[src/rtl/cpu_ctrl_pkg.sv]
// Shared encodings for the multi-cycle CPU controller: FSM states, opcodes,
// ALU operation codes and the bundle of datapath control signals.
package cpu_ctrl_pkg;

  typedef enum logic [2:0] {
    S_FETCH  = 3'd0,
    S_DECODE = 3'd1,
    S_EXEC   = 3'd2,
    S_MEM    = 3'd3,
    S_WB     = 3'd4,
    S_HALT   = 3'd5
  } state_e;

  localparam logic [4:0] OP_R    = 5'b00000;
  localparam logic [4:0] OP_ADDI = 5'b00001;
  localparam logic [4:0] OP_LD   = 5'b00010;
  localparam logic [4:0] OP_ST   = 5'b00011;
  localparam logic [4:0] OP_BZ   = 5'b00100;
  localparam logic [4:0] OP_J    = 5'b00101;
  localparam logic [4:0] OP_CALL = 5'b00110;
  localparam logic [4:0] OP_RET  = 5'b00111;
  localparam logic [4:0] OP_HALT = 5'b11111;

  localparam logic [3:0] ALU_ADD = 4'b0000;
  localparam logic [3:0] ALU_SUB = 4'b0001;

  typedef struct packed {
    logic       ir_load;
    logic       pc_load;
    logic       sp_inc;
    logic       sp_dec;
    logic       mem_read;
    logic       mem_write;
    logic       reg_write;
    logic       regDst;
    logic       aluSrc;
    logic       memToReg;
    logic       bAndZ;
    logic       jump;
    logic       addrOp;
    logic       aOp2;
    logic       writeDataOp;
    logic       pcOp;
    logic [3:0] aluOp;
  } ctrl_t;

  // Opcodes 00000..00111 are implemented; everything else except HALT faults.
  function automatic logic op_defined(input logic [4:0] op);
    return (op <= OP_RET);
  endfunction

endpackage

[src/rtl/ctrl_decode.sv]
// Combinational decode of (state, latched opcode) into datapath controls.
// Memory completion strobes are qualified by mem_ready in the access cycle.
module ctrl_decode
  import cpu_ctrl_pkg::*;
(
  input  state_e     state_i,
  input  logic [4:0] op_i,
  input  logic [3:0] funct_i,
  input  logic       zero_i,
  input  logic       mem_ready_i,
  output ctrl_t      ctrl_o
);

  always_comb begin
    ctrl_o = '0;
    case (state_i)
      S_FETCH: begin
        ctrl_o.mem_read = 1'b1;
        ctrl_o.addrOp   = 1'b1;
        ctrl_o.aOp2     = 1'b1;
      end
      S_DECODE: ctrl_o.ir_load = 1'b1;
      S_EXEC: begin
        case (op_i)
          OP_R:                 ctrl_o.aluOp = funct_i;
          OP_ADDI, OP_LD, OP_ST: begin
            ctrl_o.aluSrc = 1'b1;
            ctrl_o.aluOp  = ALU_ADD;
          end
          OP_BZ: begin
            ctrl_o.aluOp   = ALU_SUB;
            ctrl_o.bAndZ   = zero_i;
            ctrl_o.pc_load = 1'b1;
          end
          OP_J: begin
            ctrl_o.jump    = 1'b1;
            ctrl_o.pc_load = 1'b1;
          end
          default: ;
        endcase
      end
      S_MEM: begin
        case (op_i)
          OP_LD: ctrl_o.mem_read = 1'b1;
          OP_ST: begin
            ctrl_o.mem_write = 1'b1;
            ctrl_o.pc_load   = mem_ready_i;
          end
          // Stack accesses address through SP (addrOp=1, aOp2=0).
          OP_CALL: begin
            ctrl_o.mem_write   = 1'b1;
            ctrl_o.addrOp      = 1'b1;
            ctrl_o.writeDataOp = 1'b1;
            ctrl_o.jump        = mem_ready_i;
            ctrl_o.pc_load     = mem_ready_i;
            ctrl_o.sp_dec      = mem_ready_i;
          end
          OP_RET: begin
            ctrl_o.mem_read = 1'b1;
            ctrl_o.addrOp   = 1'b1;
            ctrl_o.pcOp     = mem_ready_i;
            ctrl_o.pc_load  = mem_ready_i;
            ctrl_o.sp_inc   = mem_ready_i;
          end
          default: ;
        endcase
      end
      S_WB: begin
        ctrl_o.reg_write = 1'b1;
        ctrl_o.pc_load   = 1'b1;
        case (op_i)
          OP_R: begin
            ctrl_o.regDst = 1'b1;
            ctrl_o.aluOp  = funct_i;
          end
          OP_ADDI: ctrl_o.aluSrc   = 1'b1;
          OP_LD:   ctrl_o.memToReg = 1'b1;
          default: ;
        endcase
      end
      default: ;
    endcase
  end

endmodule

[src/rtl/cpu_ctrl_fsm.sv]
// Multi-cycle CPU control FSM: sequencing, memory wait watchdog and
// instruction latches; control decode lives in ctrl_decode.
module cpu_ctrl_fsm
  import cpu_ctrl_pkg::*;
#(
  parameter int unsigned WAIT_LIMIT = 15
) (
  input  logic       clk,
  input  logic       rst_n,
  input  logic [4:0] opcode,
  input  logic [3:0] funct,
  input  logic       zero,
  input  logic       mem_ready,
  output logic       ir_load,
  output logic       pc_load,
  output logic       sp_inc,
  output logic       sp_dec,
  output logic       mem_read,
  output logic       mem_write,
  output logic       reg_write,
  output logic       regDst,
  output logic       aluSrc,
  output logic       memToReg,
  output logic       bAndZ,
  output logic       jump,
  output logic       addrOp,
  output logic       aOp2,
  output logic       writeDataOp,
  output logic       pcOp,
  output logic [3:0] aluOp,
  output logic       halted,
  output logic       fault
);

  localparam int unsigned CW = $clog2(WAIT_LIMIT + 1);
  localparam logic [CW-1:0] LIMIT_M1 = CW'(WAIT_LIMIT - 1);

  state_e        state_q, state_d;
  logic [CW-1:0] cnt_q, cnt_d;
  logic [4:0]    op_q, op_d;
  logic [3:0]    funct_q, funct_d;
  logic          fault_q, fault_d;
  logic          started_q;
  ctrl_t         dec, ctrl;

  always_comb begin
    state_d = state_q;
    cnt_d   = cnt_q;
    op_d    = op_q;
    funct_d = funct_q;
    fault_d = fault_q;
    // The first edge after reset release only arms the FSM; FETCH runs from then on.
    if (started_q) begin
      case (state_q)
        S_FETCH, S_MEM: begin
          if (mem_ready) begin
            if (state_q == S_FETCH)  state_d = S_DECODE;
            else if (op_q == OP_LD)  state_d = S_WB;
            else                     state_d = S_FETCH;
          end else if (cnt_q == LIMIT_M1) begin
            state_d = S_HALT;
            fault_d = 1'b1;
          end else begin
            cnt_d = cnt_q + 1'b1;
          end
        end
        S_DECODE: begin
          op_d    = opcode;
          funct_d = funct;
          if (opcode == OP_HALT) begin
            state_d = S_HALT;
          end else if (!op_defined(opcode)) begin
            state_d = S_HALT;
            fault_d = 1'b1;
          end else if (opcode == OP_CALL || opcode == OP_RET) begin
            state_d = S_MEM;
          end else begin
            state_d = S_EXEC;
          end
        end
        S_EXEC: begin
          case (op_q)
            OP_R, OP_ADDI: state_d = S_WB;
            OP_LD, OP_ST:  state_d = S_MEM;
            default:       state_d = S_FETCH;
          endcase
        end
        S_WB:    state_d = S_FETCH;
        default: ;
      endcase
    end
    if (state_d != state_q) cnt_d = '0;
  end

  always_ff @(posedge clk or negedge rst_n) begin
    if (!rst_n) begin
      state_q   <= S_FETCH;
      cnt_q     <= '0;
      op_q      <= '0;
      funct_q   <= '0;
      fault_q   <= 1'b0;
      started_q <= 1'b0;
    end else begin
      state_q   <= state_d;
      cnt_q     <= cnt_d;
      op_q      <= op_d;
      funct_q   <= funct_d;
      fault_q   <= fault_d;
      started_q <= 1'b1;
    end
  end

  ctrl_decode u_decode (
    .state_i     (state_q),
    .op_i        (op_q),
    .funct_i     (funct_q),
    .zero_i      (zero),
    .mem_ready_i (mem_ready),
    .ctrl_o      (dec)
  );

  // started_q is cleared asynchronously, so this also kills strobes during reset.
  assign ctrl = started_q ? dec : '0;

  assign ir_load     = ctrl.ir_load;
  assign pc_load     = ctrl.pc_load;
  assign sp_inc      = ctrl.sp_inc;
  assign sp_dec      = ctrl.sp_dec;
  assign mem_read    = ctrl.mem_read;
  assign mem_write   = ctrl.mem_write;
  assign reg_write   = ctrl.reg_write;
  assign regDst      = ctrl.regDst;
  assign aluSrc      = ctrl.aluSrc;
  assign memToReg    = ctrl.memToReg;
  assign bAndZ       = ctrl.bAndZ;
  assign jump        = ctrl.jump;
  assign addrOp      = ctrl.addrOp;
  assign aOp2        = ctrl.aOp2;
  assign writeDataOp = ctrl.writeDataOp;
  assign pcOp        = ctrl.pcOp;
  assign aluOp       = ctrl.aluOp;
  assign halted      = started_q && (state_q == S_HALT);
  assign fault       = fault_q;

endmodule

[config.mk]
export PLATFORM = ihp-sg13g2
export DESIGN_NAME = cpu_ctrl_fsm
export DESIGN_NICKNAME = d
export VERILOG_FILES = /design/src/rtl/cpu_ctrl_pkg.sv /design/src/rtl/ctrl_decode.sv /design/src/rtl/cpu_ctrl_fsm.sv
export SDC_FILE = /design/constraint.sdc
export NUM_CORES = 1
export LEC_CHECK = 0
export BUFFER_PORTS_ARGS = -buffer_cell sg13g2_buf_1
export CORE_ASPECT_RATIO = 0.9
export CORE_MARGIN = 20
export CORE_UTILIZATION = 49
export CTS_BUF_LIST = sg13g2_buf_16
export DETAILED_ROUTE_END_ITERATION = 10
export PLACE_DENSITY = 0.77
export SYNTH_ARGS = -nofsm -noshare
export SYNTH_HDL_FRONTEND = slang
export SYNTH_SLANG_ARGS = --single-unit
export TNS_END_PERCENT = 20
[constraint.sdc]
create_clock -name clk -period 1.2 [get_ports clk]
set_input_delay 0.12 -clock clk [delete_from_list [all_inputs] [get_ports clk]]
set_output_delay 0.12 -clock clk [all_outputs]
set_load 0.1 [all_outputs]
[ihp-sg13g2_excerpts/config.mk]
# From ihp-sg13g2/config.mk (excerpt)
# The design's config.mk overrides what is set with ?=.
export DONT_USE_CELLS += \
sg13g2_lgcp_1 \
sg13g2_sighold \
sg13g2_slgcp_1 \
sg13g2_dfrbp_2
export CORE_MARGIN ?= 17.5
export PLACE_DENSITY ?= 0.65
export MIN_ROUTING_LAYER    ?= Metal2
export MAX_ROUTING_LAYER    ?= Metal5
[ihp-sg13g2_excerpts/tech.lef]
# From ihp-sg13g2/lef/sg13g2_tech.lef (excerpt)
LAYER Metal1
  TYPE ROUTING ;
  DIRECTION HORIZONTAL ;
  PITCH 0.42 ;
  WIDTH 0.16 ;
END Metal1
LAYER Metal2
  TYPE ROUTING ;
  DIRECTION VERTICAL ;
  PITCH 0.48 ;
  WIDTH 0.20 ;
END Metal2
LAYER Metal3
  TYPE ROUTING ;
  DIRECTION HORIZONTAL ;
  PITCH 0.42 ;
  WIDTH 0.20 ;
END Metal3
LAYER Metal4
  TYPE ROUTING ;
  DIRECTION VERTICAL ;
  PITCH 0.48 ;
  WIDTH 0.20 ;
END Metal4
LAYER Metal5
  TYPE ROUTING ;
  DIRECTION HORIZONTAL ;
  PITCH 0.42 ;
  WIDTH 0.20 ;
END Metal5
# From ihp-sg13g2/lef/sg13g2_stdcell.lef (excerpt)
SITE CoreSite
  CLASS CORE ;
  SIZE 0.48 BY 3.78 ;
END CoreSite
[ihp-sg13g2_excerpts/setRC.tcl]
# From ihp-sg13g2/setRC.tcl (excerpt)
# Resistance in kohm and capacitance in pF, per um of wire. Final timing uses extracted values instead.
set_layer_rc -layer Metal2 -resistance 2.53519E-03 -capacitance 1.69121E-04
set_layer_rc -layer Metal3 -resistance 1.54329E-03 -capacitance 1.82832E-04
set_layer_rc -layer Metal4 -resistance 6.31424E-04 -capacitance 1.66454E-04
set_layer_rc -layer Metal5 -resistance 6.84051E-04 -capacitance 8.57431E-05
set_wire_rc -signal -resistance 2.07259E-03 -capacitance 1.73072E-04
set_wire_rc -clock -resistance 2.48603E-03 -capacitance 1.44812E-04
[ihp-sg13g2_excerpts/cells.lib]
/* Parts of the Liberty data used for synthesis and timing (excerpt, values as in the source).
   Cells: for some kinds of gate, the type with the most instances after synthesis of the first run.
   It also covers part of the worst setup path after synthesis of the first run. Some of that path's
   arcs have their delay table, with only the index points near the path's slews and loads. Further
   tables are examples, with their first few index points only. Other cells, attributes and tables
   are omitted. */
/* ihp-sg13g2/lib/sg13g2_stdcell_typ_1p20V_25C.lib */
library (sg13g2_stdcell_typ_1p20V_25C) {
  delay_model : table_lookup;
  capacitive_load_unit (1,pf);
  leakage_power_unit : "1pW";
  time_unit : "1ns";
  voltage_unit : "1V";
  nom_temperature : 25;
  nom_voltage : 1.2;
  operating_conditions (sg13g2_stdcell_typ_1p20V_25C) {
    process : 1;
    temperature : 25;
    voltage : 1.2;
  }
  lu_table_template (TIMING_DELAY_7x7ds1) {
    variable_1 : input_net_transition;
    variable_2 : total_output_net_capacitance;
  }
  power_lut_template (passive_POWER_7x1ds1) {
    variable_1 : input_transition_time;
  }
  cell (sg13g2_buf_1) {
    area : 7.2576;
    pin (X) {
      direction : "output";
      function : "A";
      max_capacitance : 0.3;
      timing () {
        related_pin : "A";
        timing_sense : positive_unate;
        timing_type : combinational;
        cell_rise (TIMING_DELAY_7x7ds1) {
          index_1 ("0.6408, 1.263, 2.5074");
          index_2 ("0.0648, 0.108, 0.18");
          values ( \
            "0.363637, 0.483223, 0.683356", \
            "0.429152, 0.5489, 0.747993", \
            "0.525325, 0.64542, 0.845755" \
          );
        }
      }
    }
    pin (A) {
      direction : "input";
      capacitance : 0.00226339;
    }
  }
  cell (sg13g2_buf_8) {
    area : 23.5872;
    pin (X) {
      direction : "output";
      function : "A";
      max_capacitance : 2.4;
      timing () {
        related_pin : "A";
        timing_sense : positive_unate;
        timing_type : combinational;
        cell_rise (TIMING_DELAY_7x7ds1) {
          index_1 ("0.0186, 0.0966");
          index_2 ("0.001, 0.1872, 0.312");
          values ( \
            "0.0558704, 0.128711, 0.172578", \
            "0.0936785, 0.167695, 0.211413" \
          );
        }
      }
    }
    pin (A) {
      direction : "input";
      capacitance : 0.00856578;
    }
  }
  cell (sg13g2_dfrbpq_1) {
    area : 48.9888;
    cell_leakage_power : 510.516;
    pin (Q) {
      direction : "output";
      function : "IQ";
      max_capacitance : 0.3;
      timing () {
        related_pin : "CLK";
        timing_sense : non_unate;
        timing_type : rising_edge;
        cell_rise (TIMING_DELAY_7x7ds1) {
          index_1 ("0.0186, 0.0966, 0.174");
          index_2 ("0.001, 0.0234, 0.039");
          values ( \
            "0.156312, 0.221556, 0.264872", \
            "0.193883, 0.259702, 0.303134", \
            "0.219552, 0.28525, 0.328671" \
          );
        }
      }
    }
    pin (CLK) {
      direction : "input";
      capacitance : 0.00276968;
      internal_power () {
        rise_power (passive_POWER_7x1ds1) {
          index_1 ("0.0186, 0.0966");
          values ( \
            "0.0110468, 0.0106605" \
          );
        }
      }
    }
    pin (D) {
      direction : "input";
      capacitance : 0.00141962;
    }
    pin (RESET_B) {
      direction : "input";
      capacitance : 0.00508666;
    }
    ff (IQ,IQN) {
      clear : "RESET_B'";
      clocked_on : "CLK";
      next_state : "D";
    }
  }
  cell (sg13g2_mux2_1) {
    area : 18.144;
    cell_leakage_power : 246.339;
    pin (X) {
      direction : "output";
      function : "(!S*A0)+(S*A1)";
      max_capacitance : 0.3;
    }
    pin (A0) {
      direction : "input";
      capacitance : 0.00278055;
    }
    pin (A1) {
      direction : "input";
      capacitance : 0.00288461;
    }
    pin (S) {
      direction : "input";
      capacitance : 0.00505031;
    }
  }
  cell (sg13g2_nand2_1) {
    area : 7.2576;
    pin (Y) {
      direction : "output";
      function : "!(A*B)";
      max_capacitance : 0.3;
      timing () {
        related_pin : "B";
        timing_sense : negative_unate;
        timing_type : combinational;
        cell_fall (TIMING_DELAY_7x7ds1) {
          index_1 ("0.174, 0.3294");
          index_2 ("0.001, 0.0234");
          values ( \
            "0.0739712, 0.196359", \
            "0.0923331, 0.247586" \
          );
        }
      }
    }
    pin (A) {
      direction : "input";
      capacitance : 0.00288593;
    }
    pin (B) {
      direction : "input";
      capacitance : 0.00297812;
    }
  }
  cell (sg13g2_nand2_2) {
    area : 10.8864;
    pin (Y) {
      direction : "output";
      function : "!(A*B)";
      max_capacitance : 0.6;
      timing () {
        related_pin : "B";
        timing_sense : negative_unate;
        timing_type : combinational;
        cell_fall (TIMING_DELAY_7x7ds1) {
          index_1 ("0.0186, 0.0966, 0.174");
          index_2 ("0.001, 0.0468, 0.078");
          values ( \
            "0.0335398, 0.133185, 0.199677", \
            "0.0573555, 0.170153, 0.237361", \
            "0.0707263, 0.201703, 0.271956" \
          );
        }
      }
    }
    pin (A) {
      direction : "input";
      capacitance : 0.00559162;
    }
    pin (B) {
      direction : "input";
      capacitance : 0.00571313;
    }
  }
  cell (sg13g2_nor2_1) {
    area : 7.2576;
    cell_leakage_power : 82.9235;
    pin (Y) {
      direction : "output";
      function : "!(A+B)";
      max_capacitance : 0.3;
      timing () {
        related_pin : "A";
        timing_sense : negative_unate;
        timing_type : combinational;
        cell_rise (TIMING_DELAY_7x7ds1) {
          index_1 ("0.0186, 0.0966");
          index_2 ("0.039, 0.0648, 0.108, 0.18");
          values ( \
            "0.262696, 0.410879, 0.65908, 1.07259", \
            "0.294121, 0.442904, 0.691418, 1.10509" \
          );
        }
      }
    }
    pin (A) {
      direction : "input";
      capacitance : 0.00304068;
    }
    pin (B) {
      direction : "input";
      capacitance : 0.00291906;
    }
  }
  cell (sg13g2_nor3_1) {
    area : 9.072;
    pin (Y) {
      direction : "output";
      function : "!(A+B+C)";
      max_capacitance : 0.3;
      timing () {
        related_pin : "C";
        timing_sense : negative_unate;
        timing_type : combinational;
        cell_rise (TIMING_DELAY_7x7ds1) {
          index_1 ("0.0186, 0.0966");
          index_2 ("0.001, 0.0234, 0.039");
          values ( \
            "0.05497, 0.255903, 0.392517", \
            "0.079928, 0.28532, 0.42247" \
          );
        }
      }
    }
    pin (A) {
      direction : "input";
      capacitance : 0.00301098;
    }
    pin (B) {
      direction : "input";
      capacitance : 0.00302226;
    }
    pin (C) {
      direction : "input";
      capacitance : 0.00289876;
    }
  }
  cell (sg13g2_o21ai_1) {
    area : 9.072;
    cell_leakage_power : 126.64;
    pin (Y) {
      direction : "output";
      function : "!((A1+A2)*B1)";
      max_capacitance : 0.3;
    }
    pin (A1) {
      direction : "input";
      capacitance : 0.00337155;
    }
    pin (A2) {
      direction : "input";
      capacitance : 0.0033406;
    }
    pin (B1) {
      direction : "input";
      capacitance : 0.00320963;
    }
  }
}
# Word level (Yosys, flattened, before mapping)
# Index checks and enable logic that the tools add are counted.
# word_totals
regBits,18
in_bits,13
output_inout_bits,22
wordCells,101
# op_classes
addsub,1
order_cmp,1
eq_ne,23
muxes,51
reduce_logical,19
# ops
operator,count
$eq A5 B3 Y1 const B,6
$mux W1,24
$mux W4,6
$mux W3,7
$mux W20,1
$pmux W4 S2,2
$reduce_or A2 Y1,7
$pmux W3 S4,1
$eq A5 B2 Y1 const B,2
$pmux W1 S2,5
$ne A2 B2 Y1 const B,4
$eq A3 B2 Y1 const B,2
$eq A3 B3 Y1 const B,2
$mux W2,3
$pmux W3 S2,1
$reduce_and A6 Y1,1
$reduce_bool A2 Y1,3
$reduce_or A3 Y1,2
$eq A5 B1 Y1 const B,1
$eq A5 B5 Y1 const B,1
$le A5 B3 Y1 const B,1
$logic_not A5 Y1,1
$add A4 B1 Y4 const B,1
$eq A4 B4 Y1 const B,1
other kinds (9),10

# Longest topological paths before layout
# Gate-level depths: netlist of the first run.
# logic_depth
word_depth,10
mapped_depth,7
ltp_nobuf,5

# Hierarchy
# From an unflattened synthesis of the first run, not the netlist that was laid out.
# unflattened
hier_cells,189
hier_area_um2,2648.9
# by_module_without_submodules
mod,instances,cells_per_inst,area_each_um2,seq_area_each_um2
cpu_ctrl_fsm,1,135,2044.7,881.8
ctrl_decode,1,54,604.2,0.0

# Worst setup path after synthesis of the first run
# Ideal clock, no wire load.
# synth_timing
path_type,register to output
startpoint,register state_q[1]
endpoint,output port sp_inc
arrival_ps,1761
t_required_ps,1080
setup_slack_ps,-681
stages_incl_launch_ff,7
path_buffers,2
path_cell_list,dfrbpq_1 -> buf_8 -> nand2_2 -> nor3_1 -> nand2_1 -> nor2_1 -> buf_1
# synth_via
elab_chain_len,3
# synth_rtl
item,line,rtl
from (decl),cpu_ctrl_fsm.sv:38,"state_e state_q, state_d;"
from (signal assigned),cpu_ctrl_fsm.sv:104,state_q <= state_d;
$eq A3 B2 Y1,ctrl_decode.sv:16,case (state_i)
$mux W2,ctrl_decode.sv:16,
$mux W20,cpu_ctrl_fsm.sv:123,assign ctrl = started_q ? dec : '0;
to (decl),cpu_ctrl_fsm.sv:16,"output logic sp_inc,"
# No other way between the ends.

# Final worst setup path of the first run
# layout_timing
startpoint,register op_q[4]
endpoint,register cnt_q[0]
# layout_via
elab_chain_len,9
word_cells_on_any_way,19
classes_between,eq/ne: 6; mux: 7; reduce/logical: 6
# layout_rtl
item,line,rtl
from (decl),cpu_ctrl_fsm.sv:40,"logic [4:0] op_q, op_d;"
from (signal assigned),cpu_ctrl_fsm.sv:106,op_q <= op_d;
$eq A5 B2 Y1,"cpu_ctrl_fsm.sv:58, cpu_ctrl_fsm.sv:82",
$mux W3,cpu_ctrl_fsm.sv:58,else if (op_q == OP_LD) state_d = S_WB;
$mux W3,cpu_ctrl_fsm.sv:57,if (state_q == S_FETCH) state_d = S_DECODE;
$mux W3,cpu_ctrl_fsm.sv:56,if (mem_ready) begin
$pmux W3 S4 *,cpu_ctrl_fsm.sv:54,case (state_q)
$mux W3 *,cpu_ctrl_fsm.sv:53,if (started_q) begin
$ne A3 B3 Y1 *,cpu_ctrl_fsm.sv:92,if (state_d != state_q) cnt_d = '0;
$ne A2 B1 Y1 (no source line) or $reduce_bool A2 Y1 (tied branches),--,
$reduce_and A4 Y1 (no source line),--,
to (signal assigned),cpu_ctrl_fsm.sv:105,cnt_q <= cnt_d;
to (decl),cpu_ctrl_fsm.sv:39,"logic [CW-1:0] cnt_q, cnt_d;"
# Every way passes the cells marked *; elsewhere a longest branch is shown, timed or not.
# A chain may end at the register's enable or synchronous reset.

# Use of the excerpt's cells after synthesis of the first run
# synth_cells_by_type
lib_cell,count,area_um2
dfrbpq_1,18,881.8
o21ai_1,15,136.1
nor2_1,14,101.6
nor3_1,13,117.9
mux2_1,11,199.6
nand2_1,11,79.8
buf_1,6,43.5
buf_8,1,23.6
nand2_2,1,10.9
types not in the excerpt (22),71,698.3
all cells,161,2293.2

# Worst setup path after synthesis of the first run, arc by arc
# Ideal clock, no wire load.
# synth_launch
path_type,register to output
launch_clock_arrival_ns,0.0000
# synth_arcs
lib_cell,arc,edge_in_out,input_slew_ns,fanout,load_pF,arc_delay_ns
dfrbpq_1,CLK->Q,rise->rise,0.0000,1,0.0087,0.1698
buf_8,A->X,rise->rise,0.0467,10,0.0345,0.0827
nand2_2,B->Y,rise->fall,0.0318,6,0.0202,0.0803
nor3_1,C->Y,fall->rise,0.0758,4,0.0121,0.1744
nand2_1,B->Y,rise->fall,0.1919,3,0.0087,0.1195
nor2_1,A->Y,fall->rise,0.0806,2,0.1023,0.6520
buf_1,A->X,rise->rise,0.8409,1,0.1000,0.4822
# synth_path_end
arrival_ns,1.7608
t_required_ns,1.0800
setup_slack_ns,-0.6808

==> metrics.txt, run 1 <==
# TYPE chip_impl_metric gauge
chip_impl_metric{name="ant_nets",unit=""} 0
chip_impl_metric{name="hold_path_depth",unit=""} 2
chip_impl_info{name="synth_comb_area_leader",value="simple AND/OR/NAND/NOR gates"} 1
chip_impl_metric{name="synthesis.area_per_instance",unit="um^2"} 14.2
chip_impl_metric{name="final-instance-count-excl-fill",unit=""} 245
chip_impl_metric{name="synthDistinctLibCells",unit=""} 31
chip_impl_metric{name="port_buffers",unit=""} 34
chip_impl_metric{name="critPathArrivalTime",unit="ps"} 1260
chip_impl_metric{name="post-route-cell-area",unit="mm^2"} 0.00361
chip_impl_metric{name="tap_cells",unit=""} 0
chip_impl_metric{name="totalWireLength",unit="mm"} 7.66
chip_impl_metric{name="detail_route.drc_violations",unit=""} 0
chip_impl_metric{name="avgRoutedWirePerCell",unit="um"} 31.3
chip_impl_metric{name="num-nets-final",unit=""} 257
chip_impl_metric{name="num_antenna_cells",unit=""} 0
chip_impl_metric{name="vias",unit=""} 1680
chip_impl_metric{name="r2r_setup_slack",unit="ps"} -70
chip_impl_metric{name="place_hpwl",unit="mm"} 4.60
chip_impl_info{name="endpoint_of_the_worst_slack_reg_to_reg_timing_path",value="cnt_q[0]"} 1
chip_impl_info{name="outcome",value="finished with violations"} 1
chip_impl_info{name="layout_common_cells",value="buf_1 (54), buf_8 (23), o21ai_1 (15)"} 1
chip_impl_metric{name="critical_path.n_buffers_inverters",unit=""} 2
chip_impl_metric{name="grtUsagemetal3",unit="%"} 10.5
chip_impl_metric{name="grt.overflow.total",unit=""} 0
chip_impl_metric{name="wp_data_required",unit="ps"} 1190
chip_impl_metric{name="final.fill_count",unit=""} 146
chip_impl_metric{name="number_of_max_fanout_violations_in_the_final_report",unit=""} 0
chip_impl_metric{name="ys_ff_latch",unit=""} 18
chip_impl_metric{name="final.min_clock_period",unit="ps"} 1270
chip_impl_info{name="failed_checks",value="negative setup slack"} 1
chip_impl_metric{name="chipWidth",unit="um"} 112
chip_impl_metric{name="grt_antenna_before_repair",unit=""} 0
chip_impl_metric{name="initial_core_util",unit="%"} 53.0
chip_impl_metric{name="post_synth_and_or_nand_nor_area_fraction",unit="%"} 29.4
chip_impl_metric{name="layout-area-overhead-vs-synth",unit="%"} 57.6
chip_impl_metric{name="ys_seq_area_share",unit="%"} 38.5
chip_impl_metric{name="worst_slew_margin_rel",unit="%"} 83.3
chip_impl_info{name="rr_startpoint",value="op_q[4]"} 1
chip_impl_metric{name="synth.cell_area",unit="mm^2"} 0.00229
chip_impl_info{name="cts.root.buffer_cell",value="buf_16"} 1
chip_impl_info{name="hp-class",value="in2reg"} 1
chip_impl_metric{name="setup_violations",unit=""} 12
chip_impl_metric{name="synth.mux.area_fraction",unit="%"} 8.70
chip_impl_metric{name="initial_drt_pass_iterations",unit=""} 4
chip_impl_metric{name="power.ir.vdd_worst",unit="mV"} 7.78
chip_impl_metric{name="utilization",unit="%"} 83.6
chip_impl_metric{name="place.detailed.instances",unit=""} 210
chip_impl_metric{name="power_density_over_the_cells",unit="mW/mm^2"} 469
chip_impl_info{name="cts_tree",value="built"} 1
chip_impl_info{name="crit_chain",value="or3_1 -> nor3_2 -> buf_1 -> or4_1 -> nand4_1 -> buf_2 -> o21ai_1"} 1
chip_impl_metric{name="grt_first_pass_wirelength",unit="mm"} 10.0
chip_impl_metric{name="die-area",unit="mm^2"} 0.0118
chip_impl_metric{name="groute.layer.metal2.usage",unit="%"} 22.4
chip_impl_metric{name="synthXorXnorAreaFrac",unit="%"} 0.633
chip_impl_info{name="final_common_cell",value="buf_1"} 1
chip_impl_info{name="grt_most_used_layer",value="Metal2"} 1
chip_impl_metric{name="fin_crit_sh",unit="%"} 106
chip_impl_metric{name="core_area",unit="mm^2"} 0.00433
chip_impl_metric{name="path_max_fanout",unit=""} 4
chip_impl_metric{name="hold_buffers",unit=""} 0
chip_impl_metric{name="largest_net_degree_at_the_start_of_global_routing",unit=""} 9
chip_impl_metric{name="io_pins",unit=""} 35
chip_impl_metric{name="synth_compound_area_share",unit="%"} 16.1
chip_impl_info{name="startpoint_type",value="flip-flop"} 1
chip_impl_metric{name="fin_ws",unit="ps"} -69.3
chip_impl_metric{name="critical-path-max-stage-delay",unit="ps"} 200
chip_impl_info{name="synthTopCellsByArea",value="dfrbpq_1 (38%), mux2_1 (8.7%), o21ai_1 (5.9%)"} 1
chip_impl_metric{name="hold_violations",unit=""} 0
chip_impl_metric{name="syn_inst",unit=""} 161
chip_impl_metric{name="static-leakage-power",unit="nW"} 86.0
chip_impl_info{name="hold_path.startpoint",value="funct[2]"} 1
chip_impl_metric{name="grt.metal4_usage",unit="%"} 0.626
chip_impl_metric{name="r2r.worst_path.cells",unit=""} 7
chip_impl_info{name="synth_largest_area_cell",value="dfrbpq_1"} 1
chip_impl_metric{name="max_slew.worst_pin.slew",unit="ps"} 420
chip_impl_metric{name="yosys_warnings",unit=""} 1
chip_impl_metric{name="net_count_after_synthesis",unit=""} 174
chip_impl_metric{name="cts.htree.levels",unit=""} 2
chip_impl_metric{name="worst_setup_hold_path_clk_slew",unit="ps"} 20
chip_impl_info{name="timing.critical_path.to_type",value="flip-flop"} 1
chip_impl_metric{name="detailedRoute.firstIterationViolations",unit=""} 311
chip_impl_metric{name="place_area",unit="mm^2"} 0.00304
chip_impl_metric{name="fmax",unit="MHz"} 788
chip_impl_metric{name="clock-skew-final",unit="ps"} 2.00
chip_impl_metric{name="number_of_global_route_vias_before_repair",unit=""} 1455
chip_impl_info{name="cp_slowest_cell",value="dfrbpq_2"} 1
chip_impl_metric{name="synth_top_area_share",unit="%"} 38.5
chip_impl_metric{name="cap_viol_max_count",unit=""} 0
chip_impl_metric{name="post_route_cells_drive_above_1_share",unit="%"} 29.8
chip_impl_info{name="setup.worst_path.class",value="reg2reg"} 1
chip_impl_metric{name="clkSinkCount",unit=""} 18
chip_impl_metric{name="die_height",unit="um"} 105
chip_impl_metric{name="gp_congestion",unit=""} 0.510
chip_impl_metric{name="globalRouteTotalUtil",unit="%"} 7.97
chip_impl_metric{name="finalMaxSlewViolations",unit=""} 0
chip_impl_info{name="worst_hold_path.endpoint",value="funct_q[2]"} 1
chip_impl_metric{name="vias_per_cell",unit=""} 6.86
chip_impl_metric{name="clkLatencyLatePin",unit="ps"} 130
chip_impl_info{name="cp_top_family",value="simple AND/OR/NAND/NOR gates"} 1
chip_impl_metric{name="ctsLongestPathBuffers",unit=""} 2
chip_impl_info{name="unrepaired_setup_endpoints_after_global_routing",value="yes"} 1
chip_impl_metric{name="rows",unit=""} 16
chip_impl_metric{name="cts-buffers-inserted",unit=""} 5
==> registers in the layout, indices dropped and copies added (netlist names) <==
signal	count
op_q	5
cnt_q	4
funct_q	4
fault	1
started_q	1
state_q	3
==> layer usage <==
layer   wire, um  up-vias
Metal1         -      746
Metal2      3640      771
Metal3      3040      154
Metal4       938        9
Metal5        48        -
==> cells by family (layout without fill, tap and decap cells) <==
kind of cell	Yosys count	after routing
AO/OA/AOI/OAI	36	36
multiplexers	11	11
buffers and inverters	19	103
XOR/XNOR	1	1
other	1	1
flip-flops	18	18
AND/OR/NAND/NOR	75	75
==> synthesized netlist by cell type <==
| cell | number |
|---|---|
| tiehi | 1 |
| nand2_1 | 11 |
| nand3b_1 | 1 |
| a22oi_1 | 6 |
| nor3_1 | 13 |
| a21oi_1 | 8 |
| inv_1 | 10 |
| buf_2 | 1 |
| mux2_1 | 11 |
| and3_1 | 1 |
| nand3_1 | 5 |
| dfrbpq_1 | 18 |
| buf_1 | 6 |
| or3_1 | 2 |
| nand4_1 | 3 |
| buf_4 | 1 |
| nor2b_1 | 4 |
| or4_1 | 1 |
| a21oi_2 | 1 |
| nor2_1 | 14 |
| or2_1 | 2 |
| xor2_1 | 1 |
| buf_8 | 1 |
| a221oi_1 | 3 |
| nand2b_1 | 7 |
| and4_1 | 2 |
| nor4_1 | 1 |
| and2_1 | 7 |
| nand2_2 | 1 |
| o21ai_1 | 15 |
| a21o_1 | 3 |
==> worst register-to-register path: cells and delay by family, from the launching register on <==
| family | cells | stage delay [ps] |
|---|---|---|
| compound gates | 1 | 120 |
| buf+inv | 2 | 260 |
| flops | 1 | 200 |
| simple gates | 4 | 540 |
==> report_power, final <==
group,switching [mW],internal [mW]
sequential,0.00237,0.796
clock,0.236,0.614
combinational,0.0321,0.0139
total,0.270,1.42
==> per-stage QoR <==
stage	TNS [ps]	hold slack, ps	setup slack [ps]	total power [mW]
floorplan	-4970	216	-387	0.816
global placement	0	271	40.8	0.843
detailed placement	0	278	14.6	0.844
CTS	-149	168	-41.8	1.67
global route	-1400	173	-120	1.72
finish	-372	179	-69.3	1.69
==> what timing repair did <==
item / 4_1_cts / 5_1_grt
pin swaps: 4 / 21
setup buffers: 8 / 19
endpoints found under the setup margin: 16 / 28
resized for setup: 9 / 23
cloned: 0 / 0
==> layout make-up <==
cell class              count  area, um^2  area share (%)
clock buffers               5         227            6.28
clock inverters             3        16.3           0.452
inverters                  10        58.1            1.61
multi-input cells         123        1400            38.7
flip-flops and latches     18         894            24.7
tie cells                   1        7.26           0.201
repair buffers             85        1010            28.0
==> worst max-delay path by stage <==
stage,startpoint,endpoint,slack (ps),cells past startpoint
final,op_q[4],cnt_q[0],-70,7
after CTS,state_q[1],pc_load,-40,7
after global placement,state_q[1],cnt_q[0],40,7
after floorplan,state_q[1],cnt_q[0],-390,7
after global routing,state_q[1],pc_load,-120,6
after detailed placement,state_q[1],cnt_q[0],10,7
No activity file was read; power rests on OpenSTA's default activity.
==> run 2, diff against run 1 <==
ABC_AREA = 1   (was unset)
PLACE_DENSITY = 0.78   (was 0.77)
==> metrics.txt, run 2 <==
# TYPE chip_impl_metric gauge
chip_impl_metric{name="metal3_wire_length",unit="mm"} 3.02
chip_impl_metric{name="fmax",unit="MHz"} 690
chip_impl_metric{name="avgRoutedWirePerCell",unit="um"} 28.3
chip_impl_metric{name="globalRouteTotalUtil",unit="%"} 7.88
chip_impl_metric{name="static-leakage-power",unit="nW"} 79.9
chip_impl_metric{name="detail_route.drc_violations",unit=""} 0
chip_impl_info{name="startpoint_type",value="flip-flop"} 1
chip_impl_metric{name="ctsLongestPathBuffers",unit=""} 2
chip_impl_metric{name="number_of_max_fanout_violations_in_the_final_report",unit=""} 0
chip_impl_info{name="synth_largest_area_cell",value="dfrbpq_1"} 1
chip_impl_metric{name="syn_inst",unit=""} 177
chip_impl_metric{name="detailedRoute.firstIterationViolations",unit=""} 217
chip_impl_metric{name="dp_slack",unit="ps"} -27.4
chip_impl_metric{name="finalHoldWorstSlack",unit="ps"} 150
chip_impl_metric{name="layout-area-overhead-vs-synth",unit="%"} 66.3
chip_impl_metric{name="power_density_over_the_cells",unit="mW/mm^2"} 449
chip_impl_info{name="final_common_cell",value="buf_1"} 1
chip_impl_metric{name="grt_first_pass_wirelength",unit="mm"} 9.88
chip_impl_metric{name="cts-buffers-inserted",unit=""} 5
chip_impl_metric{name="grt.overflow.total",unit=""} 0
chip_impl_metric{name="fin_ws",unit="ps"} -249
chip_impl_metric{name="totalWireLength",unit="mm"} 7.85
chip_impl_metric{name="fin_setup_tns",unit="ps"} -3070
chip_impl_metric{name="path_max_fanout",unit=""} 5
chip_impl_metric{name="vias_per_cell",unit=""} 6.36
chip_impl_metric{name="synth.cell_area",unit="mm^2"} 0.00222
chip_impl_metric{name="initial_drt_pass_iterations",unit=""} 4
chip_impl_metric{name="ys_seq_area_share",unit="%"} 39.6
chip_impl_metric{name="num-nets-final",unit=""} 290
chip_impl_metric{name="grt_antenna_before_repair",unit=""} 0
chip_impl_metric{name="worst_slew_margin_rel",unit="%"} 83.3
chip_impl_info{name="post_synth_most_frequent_cells",value="nand2_1 (35), inv_1 (22), nor2_1 (20)"} 1
chip_impl_metric{name="largest_net_degree_at_the_start_of_global_routing",unit=""} 9
chip_impl_metric{name="place_hpwl",unit="mm"} 4.42
chip_impl_metric{name="net_count_after_synthesis",unit=""} 190
chip_impl_metric{name="power.ir.vdd_worst",unit="mV"} 7.41
chip_impl_metric{name="io_pins",unit=""} 35
chip_impl_metric{name="r2r.worst_path.cells",unit=""} 13
chip_impl_metric{name="die-area",unit="mm^2"} 0.0115
chip_impl_metric{name="clkLatencyLatePin",unit="ps"} 130
chip_impl_metric{name="clkSinkCount",unit=""} 18
chip_impl_info{name="biggestRegsByFlops",value="op_q (5), cnt_q (4), funct_q (4)"} 1
chip_impl_info{name="outcome",value="finished with violations"} 1
chip_impl_metric{name="max_slew.worst_pin.slew",unit="ps"} 418
chip_impl_metric{name="synthDistinctLibCells",unit=""} 28
chip_impl_metric{name="metal2_length",unit="mm"} 3.94
chip_impl_metric{name="cap_viol_max_count",unit=""} 0
chip_impl_metric{name="setup_violations",unit=""} 32
chip_impl_metric{name="routed-wl-metal4",unit="um"} 825
chip_impl_metric{name="fin_crit_sh",unit="%"} 121
chip_impl_info{name="timing.critical_path.to_type",value="flip-flop"} 1
chip_impl_metric{name="number_of_global_route_vias_before_repair",unit=""} 1463
chip_impl_metric{name="final-instance-count-excl-fill",unit=""} 277
chip_impl_info{name="synth-main-ff-cell",value="dfrbpq_1"} 1
chip_impl_metric{name="tap_cells",unit=""} 0
chip_impl_metric{name="synthesis.area_per_instance",unit="um^2"} 12.6
chip_impl_metric{name="ant_nets",unit=""} 0
chip_impl_metric{name="worst_setup_hold_path_clk_slew",unit="ps"} 20
chip_impl_metric{name="finalMaxSlewViolations",unit=""} 0
chip_impl_info{name="setup.worst_path.class",value="reg2reg"} 1
chip_impl_metric{name="chipWidth",unit="um"} 111
chip_impl_info{name="dominant_cell_by_count_in_the_synthesized_netlist",value="nand2_1"} 1
chip_impl_info{name="cts_tree",value="built"} 1
chip_impl_info{name="synthTopCellsByArea",value="dfrbpq_1 (40%), nand2_1 (11%), nor2_1 (6.5%)"} 1
chip_impl_metric{name="cts.htree.levels",unit=""} 2
chip_impl_metric{name="die_height",unit="um"} 104
chip_impl_metric{name="synth_top_area_share",unit="%"} 39.6
chip_impl_metric{name="hold_violations",unit=""} 0
chip_impl_metric{name="vias",unit=""} 1763
chip_impl_metric{name="core_area",unit="mm^2"} 0.00427
chip_impl_metric{name="initial_core_util",unit="%"} 52.1
chip_impl_metric{name="clock-skew-final",unit="ps"} 1.07
chip_impl_metric{name="gp_congestion",unit=""} 0.501
chip_impl_metric{name="final.min_clock_period",unit="ps"} 1450
chip_impl_info{name="hp-class",value="in2reg"} 1
chip_impl_metric{name="port_buffers",unit=""} 34
chip_impl_metric{name="critPathArrivalTime",unit="ps"} 1450
chip_impl_metric{name="wp_data_required",unit="ps"} 1200
chip_impl_info{name="registers.top_by_ff_count",value="op_q"} 1
chip_impl_metric{name="yosys_warnings",unit=""} 1
chip_impl_metric{name="rows",unit=""} 16
chip_impl_info{name="unrepaired_setup_endpoints_after_global_routing",value="yes"} 1
chip_impl_metric{name="hold_path_depth",unit=""} 3
chip_impl_metric{name="num_antenna_cells",unit=""} 0
chip_impl_info{name="layout_common_cells",value="buf_1 (62), nand2_1 (22), buf_8 (21)"} 1
chip_impl_info{name="cts.root.buffer_cell",value="buf_16"} 1
chip_impl_metric{name="ys_ff_latch",unit=""} 18
chip_impl_metric{name="largest_register_ffs",unit=""} 5
chip_impl_metric{name="place.detailed.instances",unit=""} 225
chip_impl_metric{name="post_route_cells_drive_above_1_share",unit="%"} 33.9
chip_impl_info{name="failed_checks",value="negative setup slack"} 1
==> run 2: metal layers <==
layer / part of all wire (%) / track usage [%] / vias to the layer above
Metal5: 0.69 / 0 / -
Metal4: 11 / 0.252 / 10
Metal3: 39 / 10.7 / 151
Metal2: 50 / 22.2 / 812
Metal1: - / - / 790
==> run 2: repair_timing <==
action                     CTS  global route
hold endpoints to repair     0             0
pin swaps                   15            12
setup buffers               22            23
setup endpoints to repair   21            28
resized for setup           14            29
hold buffers                 0             0
==> run 2: metrics by stage <==
stage          util [%]  total power [mW]  instance area, um^2
2_1_floorplan         -             0.799                 2310
3_3_place_gp       69.5             0.824                 2960
3_5_place_dp       69.5             0.825                 2960
4_1_cts            79.8              1.66                 3410
5_1_grt            86.7              1.69                 3700
6_report           86.7              1.66                 3700
==> run 2: worst paths after layout <==
path	endpoint	slack, ps	start
max in group asynchronous	cnt_q[0]	670	rst_n
max reg2reg	cnt_q[0]	-250	state_q[0]
min reg2reg	fault	300	fault
min in group asynchronous	op_q[4]	200	rst_n
max	cnt_q[0]	-250	state_q[0]
min	funct_q[3]	150	funct[3]
==> run 2: final cells by class <==
| type | instances | area, um^2 |
|---|---|---|
| multi-input cells | 129 | 1300 |
| repair buffers | 96 | 1100 |
| flip-flops and latches | 18 | 889 |
| fillers | 128 | 568 |
| clock buffers | 5 | 227 |
| inverters | 26 | 163 |
| clock inverters | 2 | 10.9 |
| tie cells | 1 | 7.26 |
==> run 2: worst max-delay path, stage by stage (launching register included) <==
cell and delay, ps:
dfrbpq_2 210, buf_2 100, nand3_1 160, buf_2 140, a21oi_2 80, nor2_2 50, nand2_2 50, nand3_1 110
nand2_2 60, nor2_2 60, nand2_2 40, nand2_2 100, nand2_2 50, nand2_1 80
==> run 2: power breakdown <==
group	switching, mW	internal [mW]
clock	0.225	0.611
combinational	0.0363	0.0123
sequential	0.000759	0.776
total	0.262	1.40
==> run 2: logic make-up after synthesis <==
family	synth area share (%)
AOI/OAI and AO/OA	11.3
muxes	2.45
buffers and inverters	7.99
other	0.326
and+or+nand+nor	37.0
xor gates and xnor gates	1.31
DFF	39.6
==> run 3, diff against run 2 <==
PLACE_DENSITY = unset   (was 0.78)
PLACE_DENSITY_LB_ADDON = 0.1   (was unset)
==> metrics.txt, run 3 (synthesis results as in run 2) <==
# TYPE chip_impl_metric gauge
chip_impl_metric{name="clkSinkCount",unit=""} 18
chip_impl_metric{name="detailedRoute.firstIterationViolations",unit=""} 103
chip_impl_metric{name="die-area",unit="mm^2"} 0.0115
chip_impl_metric{name="place_area",unit="mm^2"} 0.00299
chip_impl_metric{name="final-instance-count-excl-fill",unit=""} 257
chip_impl_metric{name="dp_slack",unit="ps"} -26.0
chip_impl_metric{name="final.min_clock_period",unit="ps"} 1280
chip_impl_info{name="outcome",value="finished with violations"} 1
chip_impl_metric{name="initial_drt_pass_iterations",unit=""} 4
chip_impl_metric{name="detail_route.drc_violations",unit=""} 0
chip_impl_metric{name="fin_ws",unit="ps"} -79.0
chip_impl_metric{name="grt_antenna_before_repair",unit=""} 0
chip_impl_metric{name="static-leakage-power",unit="nW"} 86.3
chip_impl_metric{name="io_pins",unit=""} 35
chip_impl_info{name="unrepaired_setup_endpoints_after_global_routing",value="yes"} 1
chip_impl_metric{name="place.detailed.instances",unit=""} 229
chip_impl_metric{name="ant_nets",unit=""} 0
chip_impl_info{name="hp-class",value="in2reg"} 1
chip_impl_metric{name="worst_slew_margin_rel",unit="%"} 83.1
chip_impl_metric{name="power",unit="mW"} 1.65
chip_impl_metric{name="rows",unit=""} 16
chip_impl_metric{name="globalRouteTotalUtil",unit="%"} 7.64
chip_impl_metric{name="cap_viol_max_count",unit=""} 0
chip_impl_metric{name="wp_data_required",unit="ps"} 1080
chip_impl_info{name="biggestRegsByFlops",value="op_q (5), cnt_q (4), funct_q (4)"} 1
chip_impl_metric{name="initial_core_util",unit="%"} 52.1
chip_impl_metric{name="number_of_max_fanout_violations_in_the_final_report",unit=""} 0
chip_impl_metric{name="metal2_length",unit="mm"} 3.28
chip_impl_info{name="startpoint_type",value="flip-flop"} 1
chip_impl_info{name="timing.critical_path.to_type",value="output pin"} 1
chip_impl_metric{name="core_area",unit="mm^2"} 0.00427
chip_impl_metric{name="power_density_over_the_cells",unit="mW/mm^2"} 470
chip_impl_metric{name="tap_cells",unit=""} 0
chip_impl_metric{name="final.fill_count",unit=""} 157
chip_impl_metric{name="seqCellArea",unit="um^2"} 889
chip_impl_metric{name="setup_violations",unit=""} 16
chip_impl_metric{name="avgRoutedWirePerCell",unit="um"} 25.1
chip_impl_metric{name="totalWireLength",unit="mm"} 6.45
chip_impl_info{name="final_common_cell",value="buf_1"} 1
chip_impl_metric{name="post-route-cell-area",unit="mm^2"} 0.00352
chip_impl_metric{name="die_height",unit="um"} 104
chip_impl_info{name="hold_path.startpoint",value="funct[3]"} 1
chip_impl_metric{name="worst_setup_hold_path_clk_slew",unit="ps"} 20
chip_impl_metric{name="finalHoldWorstSlack",unit="ps"} 150
chip_impl_metric{name="vias_per_cell",unit=""} 6.26
chip_impl_metric{name="largest_net_degree_at_the_start_of_global_routing",unit=""} 9
chip_impl_metric{name="r2r_setup_slack",unit="ps"} -80
chip_impl_metric{name="chipWidth",unit="um"} 111
chip_impl_metric{name="cts-buffers-inserted",unit=""} 5
chip_impl_metric{name="hold_violations",unit=""} 0
chip_impl_metric{name="metal3_wire_length",unit="mm"} 2.50
chip_impl_info{name="layout_common_cells",value="buf_1 (48), nand2_1 (31), buf_8 (19)"} 1
chip_impl_metric{name="number_of_global_route_vias_before_repair",unit=""} 1534
chip_impl_metric{name="ctsLongestPathBuffers",unit=""} 2
chip_impl_metric{name="critPathArrivalTime",unit="ps"} 1160
chip_impl_metric{name="place_hpwl",unit="mm"} 4.34
chip_impl_info{name="registers.top_by_ff_count",value="op_q"} 1
chip_impl_metric{name="clock-skew-final",unit="ps"} 1.32
chip_impl_metric{name="power.ir.vdd_worst",unit="mV"} 12.6
chip_impl_metric{name="cts.htree.levels",unit=""} 2
chip_impl_info{name="failed_checks",value="negative setup slack"} 1
chip_impl_info{name="cts_tree",value="built"} 1
chip_impl_metric{name="vias",unit=""} 1608
chip_impl_metric{name="clkLatencyLatePin",unit="ps"} 130
chip_impl_metric{name="hold_path_depth",unit=""} 3
chip_impl_metric{name="num_antenna_cells",unit=""} 0
chip_impl_metric{name="num-nets-final",unit=""} 270
chip_impl_metric{name="r2r.worst_path.cells",unit=""} 13
chip_impl_metric{name="max_slew.worst_pin.slew",unit="ps"} 424
chip_impl_metric{name="multiInputGateArea",unit="mm^2"} 0.00126
chip_impl_info{name="setup.worst_path.class",value="reg2out"} 1
chip_impl_metric{name="fmax",unit="MHz"} 782
chip_impl_metric{name="gp_congestion",unit=""} 0.519
chip_impl_metric{name="routed-wl-metal4",unit="um"} 671
chip_impl_metric{name="largest_register_ffs",unit=""} 5
chip_impl_metric{name="grt.overflow.total",unit=""} 0
chip_impl_metric{name="finalMaxSlewViolations",unit=""} 0
chip_impl_info{name="endpoint_of_the_worst_slack_reg_to_reg_timing_path",value="cnt_q[0]"} 1
chip_impl_info{name="rr_startpoint",value="state_q[0]"} 1
chip_impl_metric{name="layout-area-overhead-vs-synth",unit="%"} 58.2
chip_impl_metric{name="path_max_fanout",unit=""} 6
chip_impl_info{name="worst_hold_path.endpoint",value="funct_q[3]"} 1
chip_impl_metric{name="port_buffers",unit=""} 34
chip_impl_info{name="cts.root.buffer_cell",value="buf_16"} 1
chip_impl_metric{name="fin_crit_sh",unit="%"} 107
chip_impl_metric{name="grt_first_pass_wirelength",unit="mm"} 9.76
chip_impl_metric{name="post_route_cells_drive_above_1_share",unit="%"} 30.0
## run 3: worst max-delay path, cell delays in order (launching register included)
cell	delay [ps]
dfrbpq_2	220
nor2_2	90
inv_2	40
nor2_2	70
inv_1	60
nor2_2	90
a21oi_2	80
buf_1	110
nor3_2	120
buf_8	140
## run 3: per-stage QoR
step                utilization, %  TNS [ps]
global route                  82.4     -2540
floorplan                        -     -6950
global placement              70.2         0
CTS                           80.4     -68.6
detailed placement            70.2     -87.4
finish                        82.4      -841
## run 3: worst max path at each step
stage                          start        to  slack, ps  cells after the start
after floorplan           state_q[2]      jump       -690                      7
after global placement    state_q[0]  cnt_q[1]         20                     14
after detailed placement  state_q[0]  cnt_q[3]        -30                     14
after CTS                 state_q[1]  aluOp[1]        -20                      6
after global routing      state_q[0]  aluOp[1]       -170                      9
final                     state_q[0]  aluOp[1]        -80                      9
## run 3: report_power, final
| group | switching [mW] | internal (mW) | total (mW) |
|---|---|---|---|
| combinational | 0.0354 | 0.0135 | 0.0489 |
| clock | 0.217 | 0.611 | 0.827 |
| sequential | 0.000613 | 0.776 | 0.776 |
| total | 0.253 | 1.40 | 1.65 |
## run 3: timing repair
item                                    in CTS  in global routing
setup buffers                               16                  5
gates resized for setup                     13                 12
endpoints found under the setup margin      18                 25
pin swaps                                   12                  6
hold buffers                                 0                  0
## run 3: metal layers
metal | track usage, % | share of wire, % | vias up
Metal1 | - | - | 748
Metal2 | 21.2 | 51 | 738
Metal3 | 10.5 | 39 | 122
Metal4 | 0.421 | 10 | 0
Metal5 | 0 | 0 | -
## run 3: final cells by class
type | count | share of cell area [%]
Timing Repair Buffer | 76 | 27.3
Clock buffer | 5 | 6.45
Inverter | 26 | 4.74
Clock inverter | 2 | 0.309
Tie cell | 1 | 0.206
Sequential cell | 18 | 25.3
Multi-Input combinational cell | 129 | 35.7
